`src/rtl/alu_pkg.sv`:
```
// Shared types for the multi-cycle ALU.
// Opcode map and control FSM states.
package alu_pkg;

  typedef enum logic [3:0] {
    OP_NOP = 4'h0,
    OP_ADD = 4'h1,
    OP_SUB = 4'h2,
    OP_INC = 4'h3,
    OP_DEC = 4'h4,
    OP_OR  = 4'h5,
    OP_AND = 4'h6,
    OP_XOR = 4'h7,
    OP_SHR = 4'h8,
    OP_SHL = 4'h9,
    OP_NOT = 4'hA,
    OP_NEG = 4'hB,
    OP_ADC = 4'hC,
    OP_SBC = 4'hD,
    OP_MUL = 4'hE,
    OP_ILL = 4'hF
  } op_e;

  typedef enum logic [1:0] {
    IDLE,
    BUSY,
    DONE
  } state_e;

endpackage

```
`src/rtl/alu_mul_seq.sv`:
```
// Sequential unsigned shift-add multiplier.
// One partial product per cycle, WIDTH cycles per start.
module alu_mul_seq #(
  parameter int WIDTH = 8
) (
  input  logic                 clk,
  input  logic                 rst_n,
  input  logic                 start,
  input  logic [WIDTH-1:0]     a,
  input  logic [WIDTH-1:0]     b,
  output logic                 done,
  output logic [2*WIDTH-1:0]   prod
);

  localparam int CW = $clog2(WIDTH + 1);
  localparam logic [CW-1:0] LAST = CW'(WIDTH - 1);

  logic [CW-1:0]      cnt;
  logic               run;
  logic [2*WIDTH-1:0] acc;
  logic [2*WIDTH-1:0] mcand;
  logic [WIDTH-1:0]   mplier;

  // prod is the accumulator after the step taken this cycle
  assign prod = acc + (mplier[0] ? mcand : '0);
  assign done = run && (cnt == LAST);

  always_ff @(posedge clk) begin
    if (!rst_n) begin
      cnt    <= '0;
      run    <= 1'b0;
      acc    <= '0;
      mcand  <= '0;
      mplier <= '0;
    end else if (start) begin
      cnt    <= '0;
      run    <= 1'b1;
      acc    <= '0;
      mcand  <= {{WIDTH{1'b0}}, a};
      mplier <= b;
    end else if (run) begin
      acc    <= prod;
      mcand  <= mcand << 1;
      mplier <= mplier >> 1;
      cnt    <= cnt + 1'b1;
      if (done) run <= 1'b0;
    end
  end

endmodule

```
`src/rtl/alu_mc.sv`:
```
// Multi-cycle ALU with valid/ready handshakes.
// Single-cycle ops plus a sequential multiply.
module alu_mc
  import alu_pkg::*;
#(
  parameter int WIDTH = 8
) (
  input  logic             clk,
  input  logic             rst_n,
  input  logic             in_valid,
  output logic             in_ready,
  input  logic [WIDTH-1:0] in_a,
  input  logic [WIDTH-1:0] in_b,
  input  logic [3:0]       opcode,
  output logic             out_valid,
  input  logic             out_ready,
  output logic [WIDTH-1:0] alu_out,
  output logic             alu_zero,
  output logic             alu_carry,
  output logic             alu_ovf,
  output logic             alu_err
);

  localparam logic [WIDTH:0] ONE = (WIDTH + 1)'(1);

  state_e             state;
  op_e                op;
  logic               carry_q;
  logic               cq_eff;
  logic               accept;
  logic               retire;
  logic [WIDTH:0]     y;
  logic [WIDTH:0]     sum;
  logic [WIDTH:0]     res;
  logic               cin;
  logic               arith;
  logic               ovf;
  logic               err;
  logic               mul_start;
  logic               mul_done;
  logic [2*WIDTH-1:0] prod;

  assign op        = op_e'(opcode);
  assign in_ready  = (state == IDLE) || (state == DONE && out_ready);
  assign out_valid = (state == DONE);
  assign accept    = in_valid && in_ready;
  assign retire    = out_valid && out_ready;
  assign mul_start = accept && (op == OP_MUL);

  // an op accepted while the previous one retires sees its carry
  assign cq_eff = (retire && !alu_err) ? alu_carry : carry_q;

  always_comb begin
    y     = '0;
    cin   = 1'b0;
    arith = 1'b0;
    err   = 1'b0;
    res   = '0;
    sum   = '0;
    ovf   = 1'b0;
    unique case (op)
      OP_ADD: begin y = {1'b0, in_b};  arith = 1'b1; end
      OP_SUB: begin y = {1'b0, ~in_b}; cin = 1'b1; arith = 1'b1; end
      OP_INC: begin cin = 1'b1; arith = 1'b1; end
      OP_DEC: begin y = {1'b0, {WIDTH{1'b1}}}; arith = 1'b1; end
      OP_ADC: begin y = {1'b0, in_b};  cin = cq_eff; arith = 1'b1; end
      OP_SBC: begin y = {1'b0, ~in_b}; cin = cq_eff; arith = 1'b1; end
      OP_OR:  res = {1'b0, in_a | in_b};
      OP_AND: res = {1'b0, in_a & in_b};
      OP_XOR: res = {1'b0, in_a ^ in_b};
      OP_SHR: res = {in_a[0], 1'b0, in_a[WIDTH-1:1]};
      OP_SHL: res = {in_a, 1'b0};
      OP_NOT: res = {1'b0, ~in_a};
      OP_NEG: res = {1'b0, ~in_a} + ONE;
      OP_MUL: res = '0;
      default: err = 1'b1;
    endcase
    sum = {1'b0, in_a} + y + {{WIDTH{1'b0}}, cin};
    if (arith) begin
      res = sum;
      ovf = (in_a[WIDTH-1] == y[WIDTH-1]) &&
            (sum[WIDTH-1] != in_a[WIDTH-1]);
    end
  end

  alu_mul_seq #(.WIDTH(WIDTH)) u_mul (
    .clk   (clk),
    .rst_n (rst_n),
    .start (mul_start),
    .a     (in_a),
    .b     (in_b),
    .done  (mul_done),
    .prod  (prod)
  );

  always_ff @(posedge clk) begin
    if (!rst_n) begin
      state     <= IDLE;
      alu_out   <= '0;
      alu_zero  <= 1'b0;
      alu_carry <= 1'b0;
      alu_ovf   <= 1'b0;
      alu_err   <= 1'b0;
      carry_q   <= 1'b0;
    end else begin
      if (retire && !alu_err) carry_q <= alu_carry;
      unique case (state)
        BUSY: begin
          if (mul_done) begin
            state     <= DONE;
            alu_out   <= prod[WIDTH-1:0];
            alu_zero  <= (prod[WIDTH-1:0] == '0);
            alu_carry <= |prod[2*WIDTH-1:WIDTH];
            alu_ovf   <= 1'b0;
            alu_err   <= 1'b0;
          end
        end
        default: begin
          if (accept) begin
            if (op == OP_MUL) begin
              state <= BUSY;
            end else begin
              state     <= DONE;
              alu_out   <= res[WIDTH-1:0];
              alu_zero  <= (res[WIDTH-1:0] == '0);
              alu_carry <= res[WIDTH];
              alu_ovf   <= ovf;
              alu_err   <= err;
            end
          end else if (retire) begin
            state <= IDLE;
          end
        end
      endcase
    end
  end

endmodule

```
`config.mk`:
```
export PLATFORM = ihp-sg13g2
export DESIGN_NAME = alu_mc
export DESIGN_NICKNAME = d
export VERILOG_FILES = /design/src/rtl/alu_pkg.sv /design/src/rtl/alu_mul_seq.sv /design/src/rtl/alu_mc.sv
export SDC_FILE = /design/constraint.sdc
export NUM_CORES = 1
export LEC_CHECK = 0
export ABC_CLOCK_PERIOD_IN_PS = 2300
export BUFFER_PORTS_ARGS = -buffer_cell sg13g2_buf_2
export CAP_MARGIN = 20
export CORE_AREA = 18 18 156 159
export CTS_BUF_LIST = sg13g2_buf_8
export CTS_CLUSTER_DIAMETER = 200
export DETAILED_ROUTE_END_ITERATION = 6
export DIE_AREA = 0 0 174 177
export PLACE_DENSITY = 0.8
export SYNTH_ARGS = -nofsm -noshare
export SYNTH_HDL_FRONTEND = slang
export SYNTH_SLANG_ARGS = --single-unit
```
`constraint.sdc`:
```
create_clock -name clk -period 2.3 [get_ports clk]
set_input_delay 0.46 -clock clk [delete_from_list [all_inputs] [get_ports clk]]
set_output_delay 0.46 -clock clk [all_outputs]
set_load 0.01 [all_outputs]
```
# Yosys cells after proc, flatten, opt, wreduce, memory -nomap -nowiden
# Index checks and enable logic that the tools add are counted.
# op_classes
reduce_logical,24
bitwise,6
n_eq_ne,21
mux,40
add_sub_neg,5
# ops
operator,n
$mux W8,8
$pmux W9 S7,1
$eq A4 B4 Y1 const B,7
$pmux W8 S3,1
$mux W1,22
$eq A4 B3 Y1 const B,5
$add A16 B16 Y16,1
$logic_not A8 Y1,2
$mux W16,1
$not A8 Y8,2
$reduce_or A14 Y1,1
$mux W2,5
$reduce_or A2 Y1,5
$add A8 B1 Y9 const B,1
$add A8 B9 Y9,1
$add A9 B1 Y9,1
$mux W9,1
$and A8 B8 Y8,1
$eq A4 B2 Y1 const B,2
$or A8 B8 Y8,1
$reduce_or A8 Y1,1
$xor A8 B8 Y8,1
$logic_and A1 B1 Y1,6
$reduce_or A6 Y1,1
other kinds (17),18
# word_totals
elab_cells,109
in_bits,24
out_inout_bits,14
register_bits,60

# Depth between registers and ports, before layout
# Gate-level depths: netlist of run 1.
# logic_depth
word_depth,12
ltp_mapped,15
depth_no_buf,12

# Hierarchy
# Synthesis of run 1 repeated with hierarchy kept, for this count alone.
# unflattened
hier_cells,847
hier_area_um2,10490.0
# by_module_without_submodules
mod,cells_per_inst,instances,seq_area_each_um2,area_each_um2
alu_mul_seq,432,1,2204.5,5911.2
alu_mc,415,1,734.8,4578.8

# Least setup slack after synthesis of run 1
# Ideal clock, no wire load.
# synth_path
path_type,input port to flip-flop
startpoint,input port opcode[2]
endpoint,register alu_ovf
path_slack_ps,-47
t_arrival_ps,2220
required_time_ps,2173
setup_time_ps,127
path_stages,14
n_path_buf,2
path_cell_list,buf_16 -> nor2b_2 -> buf_8 -> nor2b_1 -> a221oi_1 -> a221oi_1 -> or4_1 -> o21ai_1 -> o21ai_1 -> a221oi_1 -> nor3_1 -> nor2_1 -> mux2_1 -> o21ai_1
# synth_via
elab_chain_len,11
word_cells_on_any_way,26
cone_classes,add/sub: 2; eq/ne: 10; mux: 7; reduce/logical: 7
# synth_rtl
item,line,source
"start, declared",alu_mc.sv:14,"input logic [3:0] opcode,"
"$eq A4 B4 Y1, or another cell as far along",alu_mc.sv:61,unique case (op)
$reduce_or A2 Y1 (no source line),--,
$pmux W8 S3,alu_mc.sv:61,
$add A8 B9 Y9,alu_mc.sv:78,"sum = {1'b0, in_a} + y + {{WIDTH{1'b0}}, cin};"
$add A9 B1 Y9,alu_mc.sv:78,
$ne A1 B1 Y1,alu_mc.sv:82,(sum[WIDTH-1] != in_a[WIDTH-1]);
$logic_and A1 B1 Y1,alu_mc.sv:81,ovf = (in_a[WIDTH-1] == y[WIDTH-1]) &&
$mux W1,alu_mc.sv:79,if (arith) begin
$mux W1,alu_mc.sv:120,if (op == OP_MUL) begin
$mux W1,alu_mc.sv:119,if (accept) begin
$mux W1,alu_mc.sv:107,unique case (state)
"end signal, assigned",alu_mc.sv:127,alu_ovf <= ovf;
"end, declared",alu_mc.sv:20,"output logic alu_ovf,"
# Several ways; a longest one is shown, not always the timed one. The select of a mux whose other input is x is not followed.
# A chain may end at the register's enable or synchronous reset.

# Worst setup path after layout of run 1
# layout_path
startpoint,input port in_b[0]
endpoint,register alu_zero
# layout_via
elab_chain_len,9
word_cells_on_any_way,13
cone_classes,add/sub: 2; mux: 6; bitwise: 4; reduce/logical: 1
# layout_rtl
item,line,source
"start, declared",alu_mc.sv:13,"input logic [WIDTH-1:0] in_b,"
$not A8 Y8,"alu_mc.sv:63, alu_mc.sv:67",
$pmux W8 S3,alu_mc.sv:61,
$add A8 B9 Y9,alu_mc.sv:78,
$add A9 B1 Y9,alu_mc.sv:78,
$mux W9 *,alu_mc.sv:79,
$logic_not A8 Y1 *,alu_mc.sv:125,alu_zero <= (res[WIDTH-1:0] == '0);
$mux W1 *,alu_mc.sv:120,
$mux W1 *,alu_mc.sv:119,
$mux W1 *,alu_mc.sv:107,
"end signal, assigned",alu_mc.sv:112,alu_zero <= (prod[WIDTH-1:0] == '0);
"end signal, assigned",alu_mc.sv:125,
"end, declared",alu_mc.sv:18,"output logic alu_zero,"
# Mark *: on every way between the ends. The rest lies on a longest branch, timed or not. The select of a mux whose other input is x is not followed.

==> results of run 1 <==
-- power breakdown --
| part | switching, mW | internal, mW | total [mW] |
|---|---|---|---|
| combinational | 0.227 | 0.160 | 0.387 |
| clock | 0.320 | 0.541 | 0.862 |
| sequential | 0.0124 | 1.45 | 1.46 |
-- layer usage --
metal | wire, um | track usage | vias up | share of wire
Metal3 | 8760 | 0.132 | 356 | 0.38
Metal5 | 17 | 0 | - | 0.00073
Metal2 | 12500 | 0.286 | 2855 | 0.54
Metal4 | 1980 | 0.00299 | 3 | 0.085
Metal1 | - | - | 3280 | -
-- registers in the layout, indices dropped and copies added (netlist names) --
register,flops
u_mul.acc,16
u_mul.mcand,16
alu_out,8
u_mul.mplier,8
u_mul.cnt,4
state,2
alu_carry,1
alu_err,1
alu_ovf,1
alu_zero,1
carry_q,1
u_mul.run,1
-- kinds of logic after synthesis --
family / Yosys count / synth area share
simple gates: 388 / 0.303
compound gates: 228 / 0.214
buf+inv: 124 / 0.103
flops: 60 / 0.272
xor+xnor: 55 / 0.0740
mux: 20 / 0.0336
other cells: 1 / 0.000672
-- cell usage in the layout, fill, tap and decap left out, types with 3 or more instances in the layout --
cell / netlist / layout
nand2_1: 82 / 82
nand2b_1: 20 / 20
o21ai_1: 88 / 88
tiehi: 1 / 60
mux2_1: 20 / 20
inv_1: 35 / 39
nor4_2: 1 / 3
nor2b_2: 2 / 3
nor2_2: 2 / 4
buf_8: 6 / 19
a221oi_1: 22 / 22
nor2b_1: 14 / 13
buf_2: 2 / 44
nand3_1: 46 / 46
nor2_1: 121 / 119
dfrbpq_1: 60 / 60
nor4_1: 6 / 4
and3_1: 6 / 6
nand3b_1: 6 / 6
and2_1: 30 / 30
or2_1: 13 / 13
xor2_1: 12 / 12
a22oi_1: 29 / 29
buf_1: 68 / 117
xnor2_1: 43 / 43
nand4_1: 10 / 10
a21oi_1: 71 / 71
nor3_1: 22 / 20
a21o_1: 18 / 18
-- worst max-delay path: stages --
cell and delay [ns]:
buf_16 0.06, nor2b_2 0.08, mux2_1 0.11, a221oi_1 0.23, a221oi_1 0.15, buf_1 0.11, nor4_2 0.16, buf_2 0.13
xnor2_1 0.08, a221oi_1 0.21, and4_2 0.23, and4_1 0.17, nand3_1 0.09, o21ai_1 0.09
-- repair_timing --
| item | in CTS | in global routing |
|---|---|---|
| setup endpoints to repair | 0 | 7 |
| hold buffers | 0 | 0 |
| setup buffers | 0 | 11 |
| gates resized for setup | 0 | 18 |
-- area by class of cell --
cell class | count | area (um2)
Clock buffer | 17 | 401
Clock inverter | 4 | 21.8
Fill cell | 1088 | 7060
Inverter | 38 | 220
Multi-Input combinational cell | 691 | 6790
Sequential cell | 60 | 2940
Tie cell | 60 | 435
Timing Repair Buffer | 166 | 1400
-- worst max path at each step --
| stage | to | cells past startpoint |
|---|---|---|
| after floorplan | alu_ovf | 14 |
| after global placement | alu_ovf | 13 |
| after detailed placement | alu_carry | 13 |
| after CTS | alu_carry | 13 |
| after global routing | alu_out[5] | 15 |
| final | alu_zero | 14 |
-- stage by stage --
stage	cells	instance area, um2	setup TNS, ns	utilization	hold slack (ns)
6_report	1036	12200	0	0.634	0.302
5_1_grt	1036	12200	-0.386	0.634	0.309
4_1_cts	1025	12000	0	0.621	0.296
3_5_place_dp	1004	11500	-0.896	0.599	0.287
3_3_place_gp	1004	11500	-0.499	0.599	0.285
2_1_floorplan	935	11200	-0.0572	-	0.289
==> results by group, run 1 <==
Run status
  – Status: complete, but fails checks
  – Failing checks: fanout limit

Floorplan
  – Rows: 37
  – Initial Util: 0.560
  – Die height: approximately 180 um
  – Tapcells: 0
  – Die W: approximately 170 um
  – Core area: about 19000 um2
  – Die Footprint: roughly 31000 um2
  – Total I/O pin count: 38

Logic synthesis
  – Area of the mapped netlist: roughly 11000 um2
  – Sequential area share after synthesis: 0.272
  – Distinct cells, synth: 40
  – Dominant cells by area after synthesis: dfrbpq_1 (27%), nor2_1 (8.1%), o21ai_1 (7.4%)
  – Yosys warns: 1
  – Most frequent cell after synthesis: nor2_1
  – Synth area leader: dfrbpq_1
  – Yosys reg bits: 60
  – Syn_area_per_cell: 12.3 um2
  – Synth cell count leaders: nor2_1 (121), o21ai_1 (88), nand2_1 (82)
  – Synth top area share: 0.272
  – Mapped Cells: roughly 880
  – Post-synth top flop: dfrbpq_1

Power
  – P per Cell Area: 222 nW/um2
  – Final Power: between 2 and 3 mW
  – Pleak: between 400 and 500 nW
  – VDD IR max: between 4000 and 5000 uV

Detailed routing
  – Drt total wl: 23200 um
  – Remaining DRCs: 0
  – Via count: roughly 6.5k
  – Final ANT Viol Nets: 0
  – TritonRoute pass-1 iters: 4
  – DR vias/cell: 6.27
  – Wirelength per Cell: about 22 um
  – Initial DRC count: 610

Clocking
  – Clock root buffer: buf_8
  – Clk sink count: 60
  – CTS H-tree lvls: 4
  – Worst-skew pair later-pin latency: about 0.22 ns
  – CTS buffer count: 17
  – Clock Pin Slew Worst Setup and Hold Paths: 0.03 ns
  – CTS tree: done
  – Max Root-Sink Buffers: 2

Worst setup path
  – Reg2Reg Capture Point: alu_zero
  – CP Class: in -> reg
  – CP Data Arrival Time: roughly 2.4 ns
  – Type of origin of the critical path: primary input
  – Worst r2r src: state[1]
  – Cell depth of the worst flop-to-flop path: 13
  – Critical path peak fanout: 4
  – Critical Path Source: in_b[0]
  – Flop2flop setup slack: roughly 0.06 ns
  – CP required: 2.40 ns
  – Critical Path Sink Type: register

Worst hold path
  – Hold path cells: 2
  – Min-delay src: alu_ovf
  – Hold Path Class: reg -> reg
  – Worst Hold End: alu_ovf

Timing
  – Setup violators final: 0
  – Max-fanout violation count: 1
  – Worst Tran Pin Value: approximately 0.36 ns
  – Fmax: 443 MHz
  – RSZ-0062 raised after global routing: yes
  – Slew Viols, Final: 0
  – Normalized max-slew margin: 0.857
  – Setup Skew: 0.00900 ns
  – Post-route minimum period: around 2.3 ns
  – Post-route worst setup slack: around 0.04 ns
  – Crit share post-route: 0.982
  – Fin. Hold Viols: 0

GRT
  – Initial antenna violation count: 0
  – Vias in the first global route: ~6k
  – Pin count of the biggest net entering global routing: 17
  – Total GRT Usage: 0.0999
  – Global route total overflow: 0
  – Global-route wire length before repair: about 36000 um

Job
  – Maximum Capacitance Violations: 0

Finish
  – Area delta synth->final: 13.1%
  – Ant. Diodes: 0
  – Fin nets: approximately 1.1k
  – Share of cells above drive strength 1: 0.0820

Place
  – I/O Buffers: 37
  – Dpl ws: -0.175 ns
  – DP HPWL: ~18000 um
  – Routability Congestion: a little over 0.5
(Power assumes the default switching activity.)
==> inputs of run 2 (changes only) <==
--- a/config.mk
+++ b/config.mk
@@ -8,12 +8,13 @@
 export ABC_CLOCK_PERIOD_IN_PS = 2300
 export BUFFER_PORTS_ARGS = -buffer_cell sg13g2_buf_2
 export CAP_MARGIN = 20
-export CORE_AREA = 18 18 156 159
+export CORE_AREA = 25 25 123 222
 export CTS_BUF_LIST = sg13g2_buf_8
 export CTS_CLUSTER_DIAMETER = 200
 export DETAILED_ROUTE_END_ITERATION = 6
-export DIE_AREA = 0 0 174 177
+export DIE_AREA = 0 0 148 247
 export PLACE_DENSITY = 0.8
+export SLEW_MARGIN = 20
 export SYNTH_ARGS = -nofsm -noshare
 export SYNTH_HDL_FRONTEND = slang
 export SYNTH_SLANG_ARGS = --single-unit
==> run 2 against run 1 <==
  * The run still ends with fanout limit unresolved
  * Register-to-register slack about the same
  * Sequential power about the same
  * Non-clock buffer count up 17
  * Sequential share of layout area down 0.29 points
  * Worst hold slack worse by 0.0071 ns
==> results by group, run 2 (synthesis results as in run 1) <==
Worst setup path
  – Critical path peak fanout: 6 (+2)
  – Flop2flop setup slack: 0.06 ns (about the same)
  – Type of origin of the critical path: primary input
  – Cell depth of the worst flop-to-flop path: 13 (unchanged)
  – CP Data Arrival Time: 2.35 ns (about the same)
  – Critical Path Sink Type: register
  – CP Class: in -> reg
  – Worst r2r src: state[1]
  – CP required: 2.40 ns (about the same)
  – Reg2Reg Capture Point: alu_carry

Detailed routing
  – TritonRoute pass-1 iters: 5 (+1)
  – Remaining DRCs: 0 (unchanged)
  – Wirelength per Cell: 25.5 um (+14%)
  – Via count: 6841 (+5.3%)
  – Initial DRC count: 738 (+21%)
  – DR vias/cell: 6.50 (+3.6%)
  – Drt total wl: 26800 um (+15%)
  – Final ANT Viol Nets: 0 (unchanged)

Finish
  – Commonest non-fill, non-tap cell in the layout: buf_1
  – Design area: 12400 um2 (+1.2%)
  – Area delta synth->final: 14.5%
  – Fin nets: 1075 (+1.6%)
  – Share of cells above drive strength 1: 0.0845 (+0.00247)
  – Most frequent cells in the layout: buf_1 (135), nor2_1 (120), o21ai_1 (88)
  – Ant. Diodes: 0 (unchanged)
  – Top flop regs: u_mul.acc: 16 flops, u_mul.mcand: 16 flops

Timing
  – Max-fanout violation count: 1 (unchanged)
  – Worst Tran Pin Value: 0.305 ns (-0.0540 ns)
  – Slew Viols, Final: 0 (unchanged)
  – Post-route minimum period: 2.25 ns (-0.00820 ns)
  – Crit share post-route: 0.979 (-0.00357)
  – RSZ-0062 raised after global routing: yes
  – Setup Skew: 0.00553 ns (-0.00347 ns)
  – Fin. Hold Viols: 0 (unchanged)
  – Normalized max-slew margin: 0.878 (+0.0216)
  – Setup violators final: 0 (unchanged)
  – Hold WS: 0.295 ns (-0.00713 ns)
  – Fmax: 444 MHz (+0.36%)

GRT
  – Total GRT Usage: 0.0995 (-0.000377)
  – Global route total overflow: 0 (unchanged)
  – Global-route wire length before repair: 40800 um (+12%)
  – Vias in the first global route: 6157 (+4.9%)
  – Initial antenna violation count: 0 (unchanged)
  – Pin count of the biggest net entering global routing: 17 (unchanged)

Worst hold path
  – Hold path cells: 2 (unchanged)
  – Worst Hold End: alu_out[3]
  – Min-delay src: alu_out[3]
  – Hold Path Class: reg -> reg

Floorplan
  – Total I/O pin count: 38 (unchanged)
  – Die height: 247 um (+40%)
  – Core area: 18800 um2 (-2.5%)
  – Tapcells: 0 (unchanged)
  – Die W: 148 um (-15%)
  – Initial Util: 0.575 (+0.0144)
  – Die Footprint: 36600 um2 (+19%)
  – Rows: 51 (+38%)

Run status
  – Status: complete, but fails checks
  – Failing checks: fanout limit

Power
  – Final Power: 2.72 mW (+0.66%)
  – Internal: 2.15 mW (+0.16%)
  – Clk pwr share: 0.316 (-0.002)
  – Pleak: 445 nW (-8.6%)
  – Switch Pwr: 0.573 mW (+2.6%)
  – Sw frac: 0.211 (+0.00392)
  – Sequential power share: 0.536 (-0.003)
  – P per Cell Area: 220 nW/um2 (-0.56%)
  – Combinational fraction of design power: 0.148 (+0.005)
  – VDD IR max: 1870 uV (-60%)

Place
  – Routability Congestion: 0.538 (+6.2%)
  – I/O Buffers: 37 (unchanged)
  – Placed cell area: 11700 um2 (+1.1%)
  – DP HPWL: 21800 um (+19%)

Clocking
  – CTS H-tree lvls: 4 (unchanged)
  – Clock root buffer: buf_8
  – Clk sink count: 60 (unchanged)
  – Max Root-Sink Buffers: 2 (unchanged)
  – Hold buffer count at cts: 0 (unchanged)
  – CTS tree: done
  – Clock Pin Slew Worst Setup and Hold Paths: 0.03 ns (about the same)
  – Worst-skew pair later-pin latency: 0.23 ns (about the same)
  – CTS buffer count: 17 (unchanged)

Job
  – Maximum Capacitance Violations: 0 (unchanged)
-- run 2: cell count changes in the layout (fill, tap and decap cells not counted), moves of 2 or more --
cell / previous run / this run
nor2b_2: 3 / 5
buf_8: 19 / 21
nor2b_1: 13 / 11
buf_2: 44 / 41
buf_1: 117 / 135
-- run 2: timing repair --
item                       4_1_cts  5_1_grt
setup buffers                    0       12
resized for setup                0       23
setup endpoints to repair        0        9
-- run 2: how the worst max path moves through the flow --
| stage | startpoint | endpoint | depth (start not counted) |
|---|---|---|---|
| after global placement | opcode[2] | alu_ovf | 15 |
| final | opcode[3] | alu_carry | 14 |
| after CTS | opcode[2] | alu_out[7] | 15 |
| after detailed placement | opcode[2] | alu_out[7] | 15 |
| after floorplan | opcode[2] | alu_ovf | 14 |
| after global routing | state[1] | alu_carry | 13 |
-- run 2: routing by layer --
metal   track usage  up-vias  wire length [um]  part of all wire
Metal1            -     3327                 -                 -
Metal2        0.296     3025             14500              0.54
Metal3       0.0964      487              7770              0.29
Metal4       0.0319        2              4520              0.17
Metal5            0        -                 5           0.00019
-- run 2: power groups by stage --
stage | Sequential (mW) | Clock [mW] | Combinational (mW)
2_1_floorplan | 1.47 | 0 | 0.267
3_3_place_gp | 1.47 | 0 | 0.372
3_5_place_dp | 1.47 | 0 | 0.378
4_1_cts | 1.46 | 0.874 | 0.380
5_1_grt | 1.46 | 0.922 | 0.441
6_report | 1.46 | 0.860 | 0.403
-- run 2: stage by stage --
step	setup slack, ns	instances	utilization	TNS (ns)
after floorplan	-0.0254	935	-	-0.0572
after global placement	-0.146	1020	0.621	-0.740
after detailed placement	-0.210	1020	0.621	-1.15
after CTS	0.0232	1041	0.644	0
after global routing	-0.0740	1053	0.658	-0.215
final	0.0491	1053	0.658	0
-- run 2: worst max-delay path, cell delays in order --
cell	delay (ns)
buf_16	0.06
nor2b_2	0.08
mux2_1	0.11
a221oi_1	0.21
a221oi_1	0.16
or4_1	0.24
o21ai_1	0.13
o21ai_1	0.13
a221oi_1	0.21
buf_2	0.15
o21ai_1	0.08
a221oi_1	0.15
a21o_1	0.14
a21oi_2	0.03
-- run 2: layout make-up --
| class | count | area, um2 |
|---|---|---|
| Clock buffer | 17 | 401 |
| Clock inverter | 4 | 21.8 |
| Fill cell | 1077 | 6430 |
| Inverter | 38 | 220 |
| Multi-Input combinational cell | 691 | 6820 |
| Sequential cell | 60 | 2940 |
| Tie cell | 60 | 435 |
| Timing Repair Buffer | 183 | 1520 |
